===== config.mk =====
export PLATFORM = asap7
export DESIGN_NAME = sram_like_arbiter
export DESIGN_NICKNAME = d
export VERILOG_FILES = /design/src/rtl/cpu_bus_pkg.sv /design/src/rtl/sram_like_arbiter.sv
export SDC_FILE = /design/constraint.sdc
export NUM_CORES = 1
export LEC_CHECK = 0
export ABC_AREA = 0
export ABC_CLOCK_PERIOD_IN_PS = 450
export BUFFER_PORTS_ARGS = -buffer_cell BUFx4_ASAP7_75t_R
export CORE_ASPECT_RATIO = 0.6
export CORE_MARGIN = 1
export CORE_UTILIZATION = 46
export CORNER = WC
export CTS_BUF_LIST = BUFx2_ASAP7_75t_R BUFx4_ASAP7_75t_R BUFx8_ASAP7_75t_R
export CTS_CLUSTER_DIAMETER = 8
export DETAILED_ROUTE_END_ITERATION = 10
export GPL_TIMING_DRIVEN = 0
export PLACE_DENSITY = 0.84
export SYNTH_ARGS = -nofsm -noshare
export SYNTH_HDL_FRONTEND = slang
export SYNTH_SLANG_ARGS = --single-unit

===== constraint.sdc =====
# times in ps, capacitances in fF
create_clock -name clk -period 450 [get_ports clk]
set_input_delay 45 -clock clk [delete_from_list [all_inputs] [get_ports clk]]
set_output_delay 45 -clock clk [all_outputs]
set_load 10 [all_outputs]

===== src/rtl/cpu_bus_pkg.sv =====
// Shared CPU bus definitions: bus widths and the shared-port arbiter state encoding.
package cpu_bus_pkg;

  localparam int BUS_W  = 32;
  localparam int STRB_W = 4;

  typedef enum logic [2:0] {
    IDLE   = 3'd0,
    D_REQ  = 3'd1,
    D_WAIT = 3'd2,
    I_REQ  = 3'd3,
    I_WAIT = 3'd4
  } arb_state_t;

endpackage


===== src/rtl/sram_like_arbiter.sv =====
// Arbitrates fetch and mem-stage accesses onto one SRAM-like port, one transaction at a time,
// and turns the per-side completion flags into pipeline stall signals.
module sram_like_arbiter
  import cpu_bus_pkg::*;
(
  input  logic              clk,
  input  logic              rst,
  input  logic              inst_req,
  input  logic [BUS_W-1:0]  inst_addr,
  output logic [BUS_W-1:0]  inst_rdata,
  output logic              i_stall,
  input  logic              data_req,
  input  logic [STRB_W-1:0] data_wen,
  input  logic [BUS_W-1:0]  data_addr,
  input  logic [BUS_W-1:0]  data_wdata,
  output logic [BUS_W-1:0]  data_rdata,
  output logic              d_stall,
  input  logic              div_stall,
  output logic              longest_stall,
  output logic              mem_req,
  output logic              mem_wr,
  output logic [STRB_W-1:0] mem_wstrb,
  output logic [BUS_W-1:0]  mem_addr,
  output logic [BUS_W-1:0]  mem_wdata,
  input  logic [BUS_W-1:0]  mem_rdata,
  input  logic              mem_addr_ok,
  input  logic              mem_data_ok
);

  arb_state_t        r_state;
  logic              r_iDone;
  logic              r_dDone;
  logic              r_memReq;
  logic [BUS_W-1:0]  r_instRdata;
  logic [BUS_W-1:0]  r_dataRdata;

  logic w_iPending;
  logic w_dPending;
  logic w_longestStall;
  logic w_isWrite;

  assign w_iPending     = inst_req & ~r_iDone;
  assign w_dPending     = data_req & ~r_dDone;
  assign w_longestStall = w_iPending | w_dPending | div_stall;
  assign w_isWrite      = |data_wen;

  assign i_stall       = w_iPending;
  assign d_stall       = w_dPending;
  assign longest_stall = w_longestStall;
  assign inst_rdata    = r_instRdata;
  assign data_rdata    = r_dataRdata;
  assign mem_req       = r_memReq;

  // The done flags clear when the pipeline advances; a completion on the same edge takes priority.
  always_ff @(posedge clk or posedge rst) begin
    if (rst) begin
      r_state     <= IDLE;
      r_iDone     <= 1'b0;
      r_dDone     <= 1'b0;
      r_memReq    <= 1'b0;
      r_instRdata <= '0;
      r_dataRdata <= '0;
    end else begin
      if (!w_longestStall) begin
        r_iDone <= 1'b0;
        r_dDone <= 1'b0;
      end
      case (r_state)
        IDLE: begin
          if (w_dPending) begin
            r_state  <= D_REQ;
            r_memReq <= 1'b1;
          end else if (w_iPending) begin
            r_state  <= I_REQ;
            r_memReq <= 1'b1;
          end
        end
        D_REQ: begin
          if (mem_addr_ok) begin
            r_state  <= D_WAIT;
            r_memReq <= 1'b0;
          end
        end
        D_WAIT: begin
          if (mem_data_ok) begin
            r_dDone <= 1'b1;
            if (!w_isWrite) begin
              r_dataRdata <= mem_rdata;
            end
            if (w_iPending) begin
              r_state  <= I_REQ;
              r_memReq <= 1'b1;
            end else begin
              r_state <= IDLE;
            end
          end
        end
        I_REQ: begin
          if (mem_addr_ok) begin
            r_state  <= I_WAIT;
            r_memReq <= 1'b0;
          end
        end
        I_WAIT: begin
          if (mem_data_ok) begin
            r_iDone     <= 1'b1;
            r_instRdata <= mem_rdata;
            r_state     <= IDLE;
          end
        end
        default: begin
          r_state  <= IDLE;
          r_memReq <= 1'b0;
        end
      endcase
    end
  end

  // Request fields follow the requester's held inputs and read as zero whenever the port is idle.
  always_comb begin
    mem_wr    = 1'b0;
    mem_wstrb = '0;
    mem_addr  = '0;
    mem_wdata = '0;
    case (r_state)
      D_REQ: begin
        mem_wr    = w_isWrite;
        mem_wstrb = data_wen;
        mem_addr  = data_addr;
        mem_wdata = data_wdata;
      end
      I_REQ: begin
        mem_addr = inst_addr;
      end
      default: begin
        mem_wr = 1'b0;
      end
    endcase
  end

endmodule


Word level (Yosys, flattened, before mapping):

Cells that the tools add are included.

* register bits: 70

* equal/unequal tests: 10
* mux-type cells: 23
* bitwise operators: 8
* reductions and logical operators: 7

Operators with widths (number)
* one-hot mux 32 bit (2 select lines): 1
* 2-to-1 mux 32 bit: 1
* 2-to-1 mux 3 bit: 6
* one-hot mux 3 bit (5 select lines): 1
* 2-to-1 mux 1 bit: 11
* inequality test 2 bit (second input constant): 4
* == test 3 x 2 -> 1 bit (second input constant): 2
* AND reduction 3 bit: 2
* AND reduction 5 bit: 1
* 2-to-1 mux 4 bit: 1
* NOT 1 bit: 4
* one-hot mux 1 bit (4 select lines): 1
* OR reduction 4 bit: 1
* == test 3 x 1 -> 1 bit (second input constant): 1
* == test 3 bit (second input constant): 1
* logical NOT 3 bit: 1
* inequality test 3 bit (second input constant): 1
* bitwise AND 1 bit: 2
* 2-to-1 mux 2 bit: 1
* inequality test 2 x 1 -> 1 bit (second input constant): 1
* OR 1 bit: 2
* AND reduction 2 bit: 1
* OR reduction 2 bit: 1

Depth between registers and ports, before layout:

Gate-level depths: netlist of the first run.

* word-level depth: 7
* depth in mapped cells: 7
* depth with buffers taken out: 4

Least setup slack after synthesis of the first run:

OpenSTA, ideal clock, no wires.

* path type: flip-flop to output port
* start: reg r_state[0]
* end: out mem_wdata[24]
* arrival: 380.4 ps
* data required time: 405.0 ps
* slack: 24.6 ps
* cell stages (with the launch flop): 6
* path buffers: 2
* cell sequence: DFFASRHQNx1 -> INVx1 -> AND3x1 -> BUFx2 -> BUFx2 -> AND2x2

* word-level cells in the longest chain between the ends: 2

Ends and longest elaborated chain
* start: declaration: RTL line sram_like_arbiter.sv:30 `arb_state_t r_state;`
* start signal: assignment: RTL line sram_like_arbiter.sv:57 `r_state <= IDLE;`
* start signal: assignment: RTL line sram_like_arbiter.sv:71 `r_state <= D_REQ;`
* start signal: assignment: RTL line sram_like_arbiter.sv:74 `r_state <= I_REQ;`
* == test 3 x 1 -> 1 bit: RTL line sram_like_arbiter.sv:125 `case (r_state)`
* 2-to-1 mux 32 bit: RTL line sram_like_arbiter.sv:125
* end: declaration: RTL line sram_like_arbiter.sv:24 `output logic [BUS_W-1:0] mem_wdata,`

No other way between the ends.

Worst setup path after layout of the first run:

* start: reg r_state[0]
* end: out mem_addr[4]

* word-level cells in the longest chain between the ends: 2

Ends and longest elaborated chain
* == test 3 x 2 -> 1 bit or == test 3 x 1 -> 1 bit (tied branches): RTL line sram_like_arbiter.sv:125
* one-hot mux 32 bit (2 select lines) *: RTL line sram_like_arbiter.sv:125
* end: declaration: RTL line sram_like_arbiter.sv:23 `output logic [BUS_W-1:0] mem_addr,`

Mark *: on every way between the ends. The rest lies on a longest branch, timed or not.

==> impl_metrics.tcl, run 1 <==
set metrics [dict create \
    finalWorstSetupSlack_ps -9.82 \
    io_pins 276 \
    dpl_worst_slack_ps -45.8 \
    grt_pass1_vias 5546 \
    post-synth-top-area-fraction 0.477 \
    critPathLaunchType "flop" \
    dieHeight_um 10.5 \
    final.hold.worst_slack_ps 6.83 \
    period_utilization_post_route 1.02 \
    setup.worst_path.class "flop to output port" \
    numClockSinks 70 \
    final_number_of_hold_violating_endpoints 0 \
    synth_sequential_area_ratio 0.477 \
    setup_tns_ps -127 \
    start_util 0.470 \
    required_ps 405 \
    buffer_ports.inserted 275 \
    placed_area_sq_um 89.1 \
    finalWorstPathRequiredPeriod_ps 460 \
    wl_per_cell_um 2.30 \
    grt_max_degree 33 \
    utilization 0.846 \
    total_leakage_power_nw 1480 \
    ys_seq_elements 70 \
    max_cap_violations 0 \
    power.density_mw_per_mm2 14800 \
    synth-async-reset-ratio 1.00 \
    dpl_hpwl_um 1520 \
    finalPower_mw 1.48 \
    final_layout_size_suffix_gt1_frac 0.630 \
    grt_use_total 0.138 \
    synth-warning-count 1 \
    synth.avg_cell_area_sq_um 0.139 \
    yosysUniqueCellTypes 28 \
    die_outline_area_sq_um 170 \
    timing.final.max_slew_violations 0 \
    grt_overflow_total 0 \
    antenna_violating_nets_post_route 0 \
    data_arrival_time_at_the_worst_slack_endpoint_ps 415 \
    coreArea_sq_um 118 \
    1st_iter_drt_viols 128 \
    final_nets 942 \
    tritoncts_buffers 9 \
    dr_vias 5711 \
    ys_top_cells_by_area "DFFASRHQNx1, OA21x2, NAND2x1, AO22x1, AND2x2" \
    grt_first_pass_wirelength_um 2930 \
    drc 0 \
    tritoncts "built" \
    timing.reg2reg.worst_path_depth 8 \
    cp-end-kind "output port" \
    detail_route.first_pass.iterations 4 \
    clk_transition_reported_paths_ps 34 \
    rsz_0062_raised_after_global_routing "true" \
    violations_in_the_final_reports "setup timing" \
    routed_wirelength_um 2000 \
    critical_path_peak_fanout 5 \
    flow.area_growth_from_synthesis_pct 80.1 \
    place_inst 807 \
    clock_tree.root_cell "BUFx4" \
    finalSetupViolations 28 \
    synth_top_area_cell "DFFASRHQNx1" \
    outcome "complete, but fails checks" \
    r2r-end "data_rdata[9]$_DFFE_PP0P_" \
    worst-slew-pin-transition_ps 96.1 \
    clkLatencyLatePin_ps 89 \
    skew_ps 5.84 \
    reg2reg_from "r_state[2]$_DFFE_PP0P_" \
    place.gp.congestion 0.608 \
    final-instance-count-excl-fill 870 \
    crit_end "mem_addr[4]" \
    chipWidth_um 16.2 \
    hp-class "primary input to asynchronous set/reset pin" \
    max_freq_ghz 2.17 \
    cts.path.max_buffers 2 \
    max_rail_drop_vdd_mv 5.31 \
    route.detailed.vias_per_inst 6.56 \
    rrSetupSlack_ps 8 \
    cts-htree-levels 3 \
    area_of_the_mapped_netlist_sq_um 55.6 \
    timing.max_slew.rel_slack 0.700 \
    final_cell_area_sq_um 100 \
    ys_dominant_reg_cell "DFFASRHQNx1" \
    post_synth_inst_count 399 \
    worstSetupStartpoint "r_state[0]$_DFFE_PP0P_" \
    antenna_cells_inserted 0 \
    fp-row-count 31 \
]
[how the worst min path moves through the flow]
stage	startpoint	endpoint	slack, ps	cells past startpoint
after detailed placement	rst	data_rdata[17]$_DFFE_PP0P_	86	2
final	rst	data_rdata[17]$_DFFE_PP0P_	7	3
after CTS	mem_rdata[4]	inst_rdata[4]$_DFFE_PP0P_	0.7	2
after global placement	r_iDone$_DFF_PP0_	r_iDone$_DFF_PP0_	90	1
after floorplan	mem_addr_ok	r_state[2]$_DFFE_PP0P_	56	1
after global routing	rst	data_rdata[17]$_DFFE_PP0P_	3	3
[registers in the layout, summed over array words and instances (netlist names)]
| name | cells |
|---|---|
| r_iDone | 1 |
| mem_req | 1 |
| data_rdata | 32 |
| r_dDone | 1 |
| inst_rdata | 32 |
| r_state | 3 |
[power breakdown]
part	total [mW]	internal, mW	switching, mW
Combinational	1.08	0.438	0.643
Clock	0.0883	0.0395	0.0488
Sequential	0.308	0.256	0.0511
[critical path, stage by stage, from the launching register on]
cell	delay, ps
DFFASRHQNx1	104
INVx2	25
BUFx6f	30
AND3x4	52
BUFx6f	34
AO22x1	39
BUFx6f	37
[layer usage]
layer  part of all wire  wire (um)  GRT usage
M2                 0.31        614      0.287
M3                 0.43        859      0.242
M4                 0.15        297     0.0789
M5                 0.11        229     0.0809
M6                    0          0          0
M7                    0          0          0
[area by class of cell]
class | count | area, sq um
repair buffers | 323 | 35.9
flip-flops and latches | 70 | 26.5
multi-input cells | 230 | 24.5
fillers | 481 | 18.2
plain buffers | 27 | 3.59
inverters | 72 | 3.25
tie cells | 70 | 3.06
well taps | 62 | 1.81
clock buffers | 12 | 1.24
clock inverters | 4 | 0.262
[synth_stat cells, types with 2 or more instances]
cell         count
NAND2x1         65
OA21x2          65
BUFx12f          3
AO32x1           2
AND2x2          41
BUFx2           17
AO22x1          33
NOR2x1           2
BUFx3            3
OR3x1            3
DFFASRHQNx1     70
AO21x1           2
INVx1           72
BUFx4f           3
AND3x1           5
[logic make-up after synthesis]
| kind of cell | after synthesis | share of synthesized area |
|---|---|---|
| simple gates | 120 | 0.191 |
| other cells | 1 | 0.000786 |
| buf+inv | 99 | 0.107 |
| flops | 70 | 0.477 |
| compound gates | 109 | 0.225 |
[what timing repair did]
item,in CTS,in global routing
setup buffers,6,1
pin swaps,1,24
endpoints found under the hold margin,77,2
cloned,4,2
hold buffers,33,1
resized for setup,167,39
endpoints found under the setup margin,69,98
[layout by cell type (no fill, tap or decap), types with 3 or more instances in the layout]
cell type	netlist	final
AND2x2	41	31
AND3x1	5	3
OR3x1	3	3
BUFx4	0	217
BUFx12f	3	17
BUFx6f	1	42
OA21x2	65	65
AND3x4	0	3
DFFASRHQNx1	70	70
TIEHIx1	1	70
BUFx2	17	46
INVx2	0	5
NAND2x1	65	65
AO22x1	33	6
INVx1	72	68
AND2x4	0	10
BUFx3	3	9
AO22x2	0	27
BUFx4f	3	29
Power figures use the tool's default switching activity.
==> run 2: changes to the inputs <==
--- a/config.mk
+++ b/config.mk
@@ -8,15 +8,15 @@
 export ABC_AREA = 0
 export ABC_CLOCK_PERIOD_IN_PS = 450
 export BUFFER_PORTS_ARGS = -buffer_cell BUFx4_ASAP7_75t_R
+export CAP_MARGIN = 20
 export CORE_ASPECT_RATIO = 0.6
 export CORE_MARGIN = 1
-export CORE_UTILIZATION = 46
+export CORE_UTILIZATION = 45
 export CORNER = WC
-export CTS_BUF_LIST = BUFx2_ASAP7_75t_R BUFx4_ASAP7_75t_R BUFx8_ASAP7_75t_R
 export CTS_CLUSTER_DIAMETER = 8
 export DETAILED_ROUTE_END_ITERATION = 10
 export GPL_TIMING_DRIVEN = 0
-export PLACE_DENSITY = 0.84
+export PLACE_DENSITY = 0.82
 export SYNTH_ARGS = -nofsm -noshare
 export SYNTH_HDL_FRONTEND = slang
 export SYNTH_SLANG_ARGS = --single-unit
==> run 2 against run 1 <==
The flow still finishes with violations (setup timing); register-to-register slack lost 2 ps; global-route usage shrank 0.54 points; utilization shrank 0.80 points; maximum frequency grew 1.4%; sequential share of layout area shrank 0.050 points; worst setup slack gained 6.4 ps; critical path type unchanged.
==> impl_metrics.tcl, run 2 (synthesized netlist as in run 1, its figures left out) <==
set metrics [dict create \
    outcome "complete, but fails checks" \
    violations_in_the_final_reports "setup timing" \
    clkLatencyLatePin_ps 91 \
    dpl_worst_slack_ps -41.5 \
    coreArea_sq_um 120 \
    die_outline_area_sq_um 174 \
    clk_transition_reported_paths_ps 33 \
    period_utilization_post_route 1.01 \
    dpl_hpwl_um 1500 \
    flow.area_growth_from_synthesis_pct 80.5 \
    finalPower_mw 1.49 \
    finalWorstPathRequiredPeriod_ps 453 \
    antenna_violating_nets_post_route 0 \
    fillCellCount 521 \
    final-instance-count-excl-fill 873 \
    antenna_cells_inserted 0 \
    setup.worst_path.class "flop to output port" \
    grt_first_pass_wirelength_um 2870 \
    cp-end-kind "output port" \
    layout.cells.most_common "BUFx4" \
    tritoncts_buffers 9 \
    setup_tns_ps -45.5 \
    finalWorstSetupSlack_ps -3.45 \
    final_number_of_hold_violating_endpoints 0 \
    worstSetupStartpoint "r_state[1]$_DFFE_PP0P_" \
    finalSetupViolations 25 \
    rsz_0062_raised_after_global_routing "true" \
    chipWidth_um 16.4 \
    drc 0 \
    final_layout_size_suffix_gt1_frac 0.635 \
    final_cell_area_sq_um 100 \
    worst-slew-pin-transition_ps 84.8 \
    timing.max_slew.rel_slack 0.735 \
    clock_tree.root_cell "BUFx4" \
    buffer_ports.inserted 275 \
    place.gp.congestion 0.618 \
    power.density_mw_per_mm2 14800 \
    start_util 0.465 \
    grt_use_total 0.133 \
    utilization 0.838 \
    route.detailed.vias_per_inst 6.37 \
    tritoncts "built" \
    hold_start "mem_rdata[16]" \
    max_cap_violations 0 \
    final.hold.worst_slack_ps 22.5 \
    grt_overflow_total 0 \
    io_pins 276 \
    detail_route.first_pass.iterations 3 \
    timing.final.max_slew_violations 0 \
    mostFrequentLayoutCells "BUFx4, DFFASRHQNx1, TIEHIx1" \
    cts-htree-levels 3 \
    required_ps 405 \
    total_leakage_power_nw 1470 \
    cts.path.max_buffers 2 \
    reg2reg_from "r_state[1]$_DFFE_PP0P_" \
    data_arrival_time_at_the_worst_slack_endpoint_ps 408 \
    skew_ps 6.07 \
    numClockSinks 70 \
    grt_pass1_vias 5536 \
    1st_iter_drt_viols 92 \
    max_rail_drop_vdd_mv 5.11 \
    critPathLaunchType "flop" \
    hp-class "primary input to flop" \
    final_nets 946 \
    fp-row-count 31 \
    dieHeight_um 10.6 \
    place_inst 807 \
    placed_area_sq_um 89.2 \
    max_freq_ghz 2.21 \
    routed_wirelength_um 1940 \
    wl_per_cell_um 2.23 \
    critical_path_peak_fanout 10 \
    dr_vias 5560 \
    grt_max_degree 31 \
]
run 2: cell types whose count changed in the layout (fill, tap and decap cells not counted), sizes merged:
| cell | previous run | this run |
|---|---|---|
| BUF | 362 | 367 |
| INV | 76 | 74 |
run 2: worst max-delay path: stages, from the launching register on:
cell         delay (ps)
DFFASRHQNx1          95
BUFx6f               37
AND3x4               54
BUFx4f               41
AND2x2               34
BUFx4                54
run 2: what timing repair did:
action                     4_1_cts  5_1_grt
setup endpoints to repair       69       71
hold endpoints to repair        80       15
hold buffers                    34        1
gates resized for setup        130       68
pin swaps                        1       13
gates cloned                     0        5
setup buffers                    8        3
run 2: power breakdown:
part | internal [mW] | switching (mW) | total, mW
Clock | 0.0557 | 0.0480 | 0.104
Sequential | 0.257 | 0.0498 | 0.307
Combinational | 0.437 | 0.640 | 1.08
run 2: per-layer routing:
| layer | GRT usage | wire (um) | up-vias |
|---|---|---|---|
| M7 | 0 | 0 | - |
| M6 | 0 | 0 | 0 |
| M5 | 0.0811 | 228 | 0 |
| M4 | 0.0665 | 269 | 232 |
| M3 | 0.236 | 835 | 534 |
| M2 | 0.278 | 610 | 2780 |
| M1 | - | - | 2014 |
run 2: final cells by class:
cell class,count,area [sq um],area share
Tap cell,62,1.81,0.0180
Tie cell,70,3.06,0.0305
Buffer,27,3.72,0.0370
Sequential cell,70,26.5,0.264
Clock buffer,13,1.68,0.0167
Clock inverter,2,0.146,0.00145
Inverter,72,3.22,0.0321
Timing Repair Buffer,327,35.8,0.357
Multi-Input combinational cell,230,24.4,0.243
run 2: path summary, 6_finish.rpt:
| path | cells past startpoint | slack [ps] | endpoint |
|---|---|---|---|
| min in group asynchronous | 4 | 30 | inst_rdata[7]$_DFFE_PP0P_ |
| worst min register to register | 2 | 103 | data_rdata[16]$_DFFE_PP0P_ |
| max in group asynchronous | 6 | 281 | mem_req$_DFFE_PP0P_ |
| worst max register to register | 8 | 6 | data_rdata[13]$_DFFE_PP0P_ |
| worst min-delay path | 3 | 23 | data_rdata[16]$_DFFE_PP0P_ |
| worst max-delay path | 5 | -3 | mem_wdata[7] |
==> run 3: changes to the inputs <==
--- a/config.mk
+++ b/config.mk
@@ -9,7 +9,7 @@
 export ABC_CLOCK_PERIOD_IN_PS = 450
 export BUFFER_PORTS_ARGS = -buffer_cell BUFx4_ASAP7_75t_R
 export CAP_MARGIN = 20
-export CORE_ASPECT_RATIO = 0.6
+export CORE_ASPECT_RATIO = 1.5
 export CORE_MARGIN = 1
 export CORE_UTILIZATION = 45
 export CORNER = WC
==> run 3 against run 2 <==
Global-route usage down 0.22 points; die area down 0.31%; clock-buffer cell count did not move; non-clock buffer count decreased by 1; clock skew shrank 0.23 ps; register-to-register slack better by 17 ps; critical path type unchanged; sequential power about the same; flip-flop and latch count is the same; the run still ends with setup timing unresolved; total power down 1.6%; largest power group unchanged; via count shrank 2.6%; critical endpoint is now mem_addr[29].
==> impl_metrics.tcl, run 3 (synthesized netlist as in run 1, its figures left out) <==
set metrics [dict create \
    skew_ps 5.85 \
    antenna_violating_nets_post_route 0 \
    power.share.combinational 0.728 \
    cp-end-kind "output port" \
    internal_power_uw 728 \
    place.gp.congestion 0.628 \
    rsz_0062_raised_after_global_routing "true" \
    cts-htree-levels 3 \
    wl_per_cell_um 2.06 \
    violations_in_the_final_reports "setup timing" \
    finalWorstPathRequiredPeriod_ps 462 \
    dpl_worst_slack_ps -46.1 \
    setup_tns_ps -401 \
    power_switching_share 0.502 \
    dpl_hpwl_um 1470 \
    period_utilization_post_route 1.03 \
    chipWidth_um 11.1 \
    final_layout_size_suffix_gt1_frac 0.630 \
    drc 0 \
    final.hold.worst_slack_ps 23.6 \
    tritoncts_buffers 9 \
    drt-m2-wl_um 520 \
    dieHeight_um 15.6 \
    routed-wl-m4_um 332 \
    crit_path_frequent_cell "BUFx6f" \
    io_pins 276 \
    detail_route.first_pass.iterations 4 \
    route.detailed.vias_per_inst 5.94 \
    cts.path.max_buffers 2 \
    buffer_ports.inserted 275 \
    mostFrequentLayoutCells "BUFx4, DFFASRHQNx1, TIEHIx1" \
    critical_path_peak_fanout 5 \
    critPathLaunchType "flop" \
    dr_vias 5415 \
    final_cell_area_sq_um 100 \
    grt_use_total 0.130 \
    routed_wirelength_um 1880 \
    top_layer "M5" \
    flow.area_growth_from_synthesis_pct 80.0 \
    outcome "complete, but fails checks" \
    grt_first_pass_wirelength_um 2830 \
    utilization 0.823 \
    grt_overflow_total 0 \
    clkLatencyLatePin_ps 91 \
    grt_pass1_vias 5502 \
    detailroute.wirelength.m3_um 932 \
    total_leakage_power_nw 1420 \
    start_util 0.457 \
    max_rail_drop_vdd_mv 5.16 \
    critPathSlowestCell "DFFASRHQNx1" \
    final-instance-count-excl-fill 911 \
    cpPeakStageDelay_ps 116 \
    placed_area_sq_um 90.3 \
    worst-slew-pin-transition_ps 84.4 \
    die_outline_area_sq_um 173 \
    required_ps 405 \
    crit_path_cell_trace "BUFx3 > AND3x4 > BUFx6f > AO22x2 > BUFx6f" \
    max_freq_ghz 2.16 \
    clk_transition_reported_paths_ps 34 \
    final_nets 945 \
    p_switching_uw 736 \
    numClockSinks 70 \
    1st_iter_drt_viols 124 \
    place_inst 845 \
    setup.worst_path.class "flop to output port" \
    rrSetupSlack_ps 23 \
    timing.max_slew.rel_slack 0.736 \
    timing.final.max_slew_violations 0 \
    coreArea_sq_um 122 \
    antenna_cells_inserted 0 \
    data_arrival_time_at_the_worst_slack_endpoint_ps 417 \
    final_number_of_hold_violating_endpoints 0 \
    power.density_mw_per_mm2 14600 \
    finalPower_mw 1.47 \
    fillCellCount 541 \
    power_frac_clock 0.062 \
    grt_max_degree 31 \
    layout.cells.most_common "BUFx4" \
    tritoncts "built" \
    max_cap_violations 0 \
    fp-row-count 50 \
    clock_tree.root_cell "BUFx4" \
    finalSetupViolations 48 \
    hp-class "primary input to flop" \
    seqPwrFrac 0.210 \
    finalWorstSetupSlack_ps -12.1 \
]
-- run 3: changes by cell type in the layout (fill, tap and decap cells not counted), sizes merged --
cell  before  now
BUF      367  366
INV       74   75
-- run 3: repair_timing --
action	CTS	global route
hold buffers	35	0
pin swaps	3	5
setup buffers	8	3
gates cloned	4	0
endpoints found under the hold margin	77	0
setup endpoints to repair	69	59
gates resized for setup	162	25
-- run 3: power groups by stage --
stage / clock, mW / sequential, mW / combinational (mW)
after floorplan: 0 / 0.305 / 0.696
after global placement: 0 / 0.311 / 0.950
after detailed placement: 0 / 0.312 / 0.957
after CTS: 0.0917 / 0.307 / 1.05
after global routing: 0.0960 / 0.311 / 1.09
final: 0.0913 / 0.307 / 1.07
-- run 3: final timing paths --
path	depth (start not counted)	end	start
min in group asynchronous	4	inst_rdata[7]$_DFFE_PP0P_	rst
max	5	mem_addr[29]	r_state[2]$_DFFE_PP0P_
min reg2reg	2	data_rdata[3]$_DFFE_PP0P_	data_rdata[3]$_DFFE_PP0P_
max reg2reg	7	data_rdata[11]$_DFFE_PP0P_	r_state[2]$_DFFE_PP0P_
max in group asynchronous	6	inst_rdata[27]$_DFFE_PP0P_	rst
min	3	data_rdata[20]$_DFFE_PP0P_	mem_rdata[20]
-- run 3: cell type report --
type / count / area, sq um / share of cell area
plain buffers: 27 / 3.65 / 0.0364
multi-input cells: 230 / 24.1 / 0.241
clock buffers: 13 / 1.34 / 0.0134
inverters: 72 / 3.22 / 0.0322
tie cells: 70 / 3.06 / 0.0306
clock inverters: 3 / 0.219 / 0.00218
well taps: 100 / 2.92 / 0.0291
flip-flops and latches: 70 / 26.5 / 0.265
repair buffers: 326 / 35.1 / 0.350
-- run 3: worst max-delay path, delay by kind of cell (launching register included) --
family                 cells  cell delay [ps]
flip-flops                 1              116
buffers and inverters      3              117
AO/OA/AOI/OAI              1               43
AND/OR/NAND/NOR            1               47
-- run 3: routing by layer --
layer / up-vias / GRT usage
M2: 2768 / 0.225
M6: 0 / 0
M4: 110 / 0.0973
M1: 2013 / -
M7: - / 0
M5: 0 / 0.0424
M3: 524 / 0.275
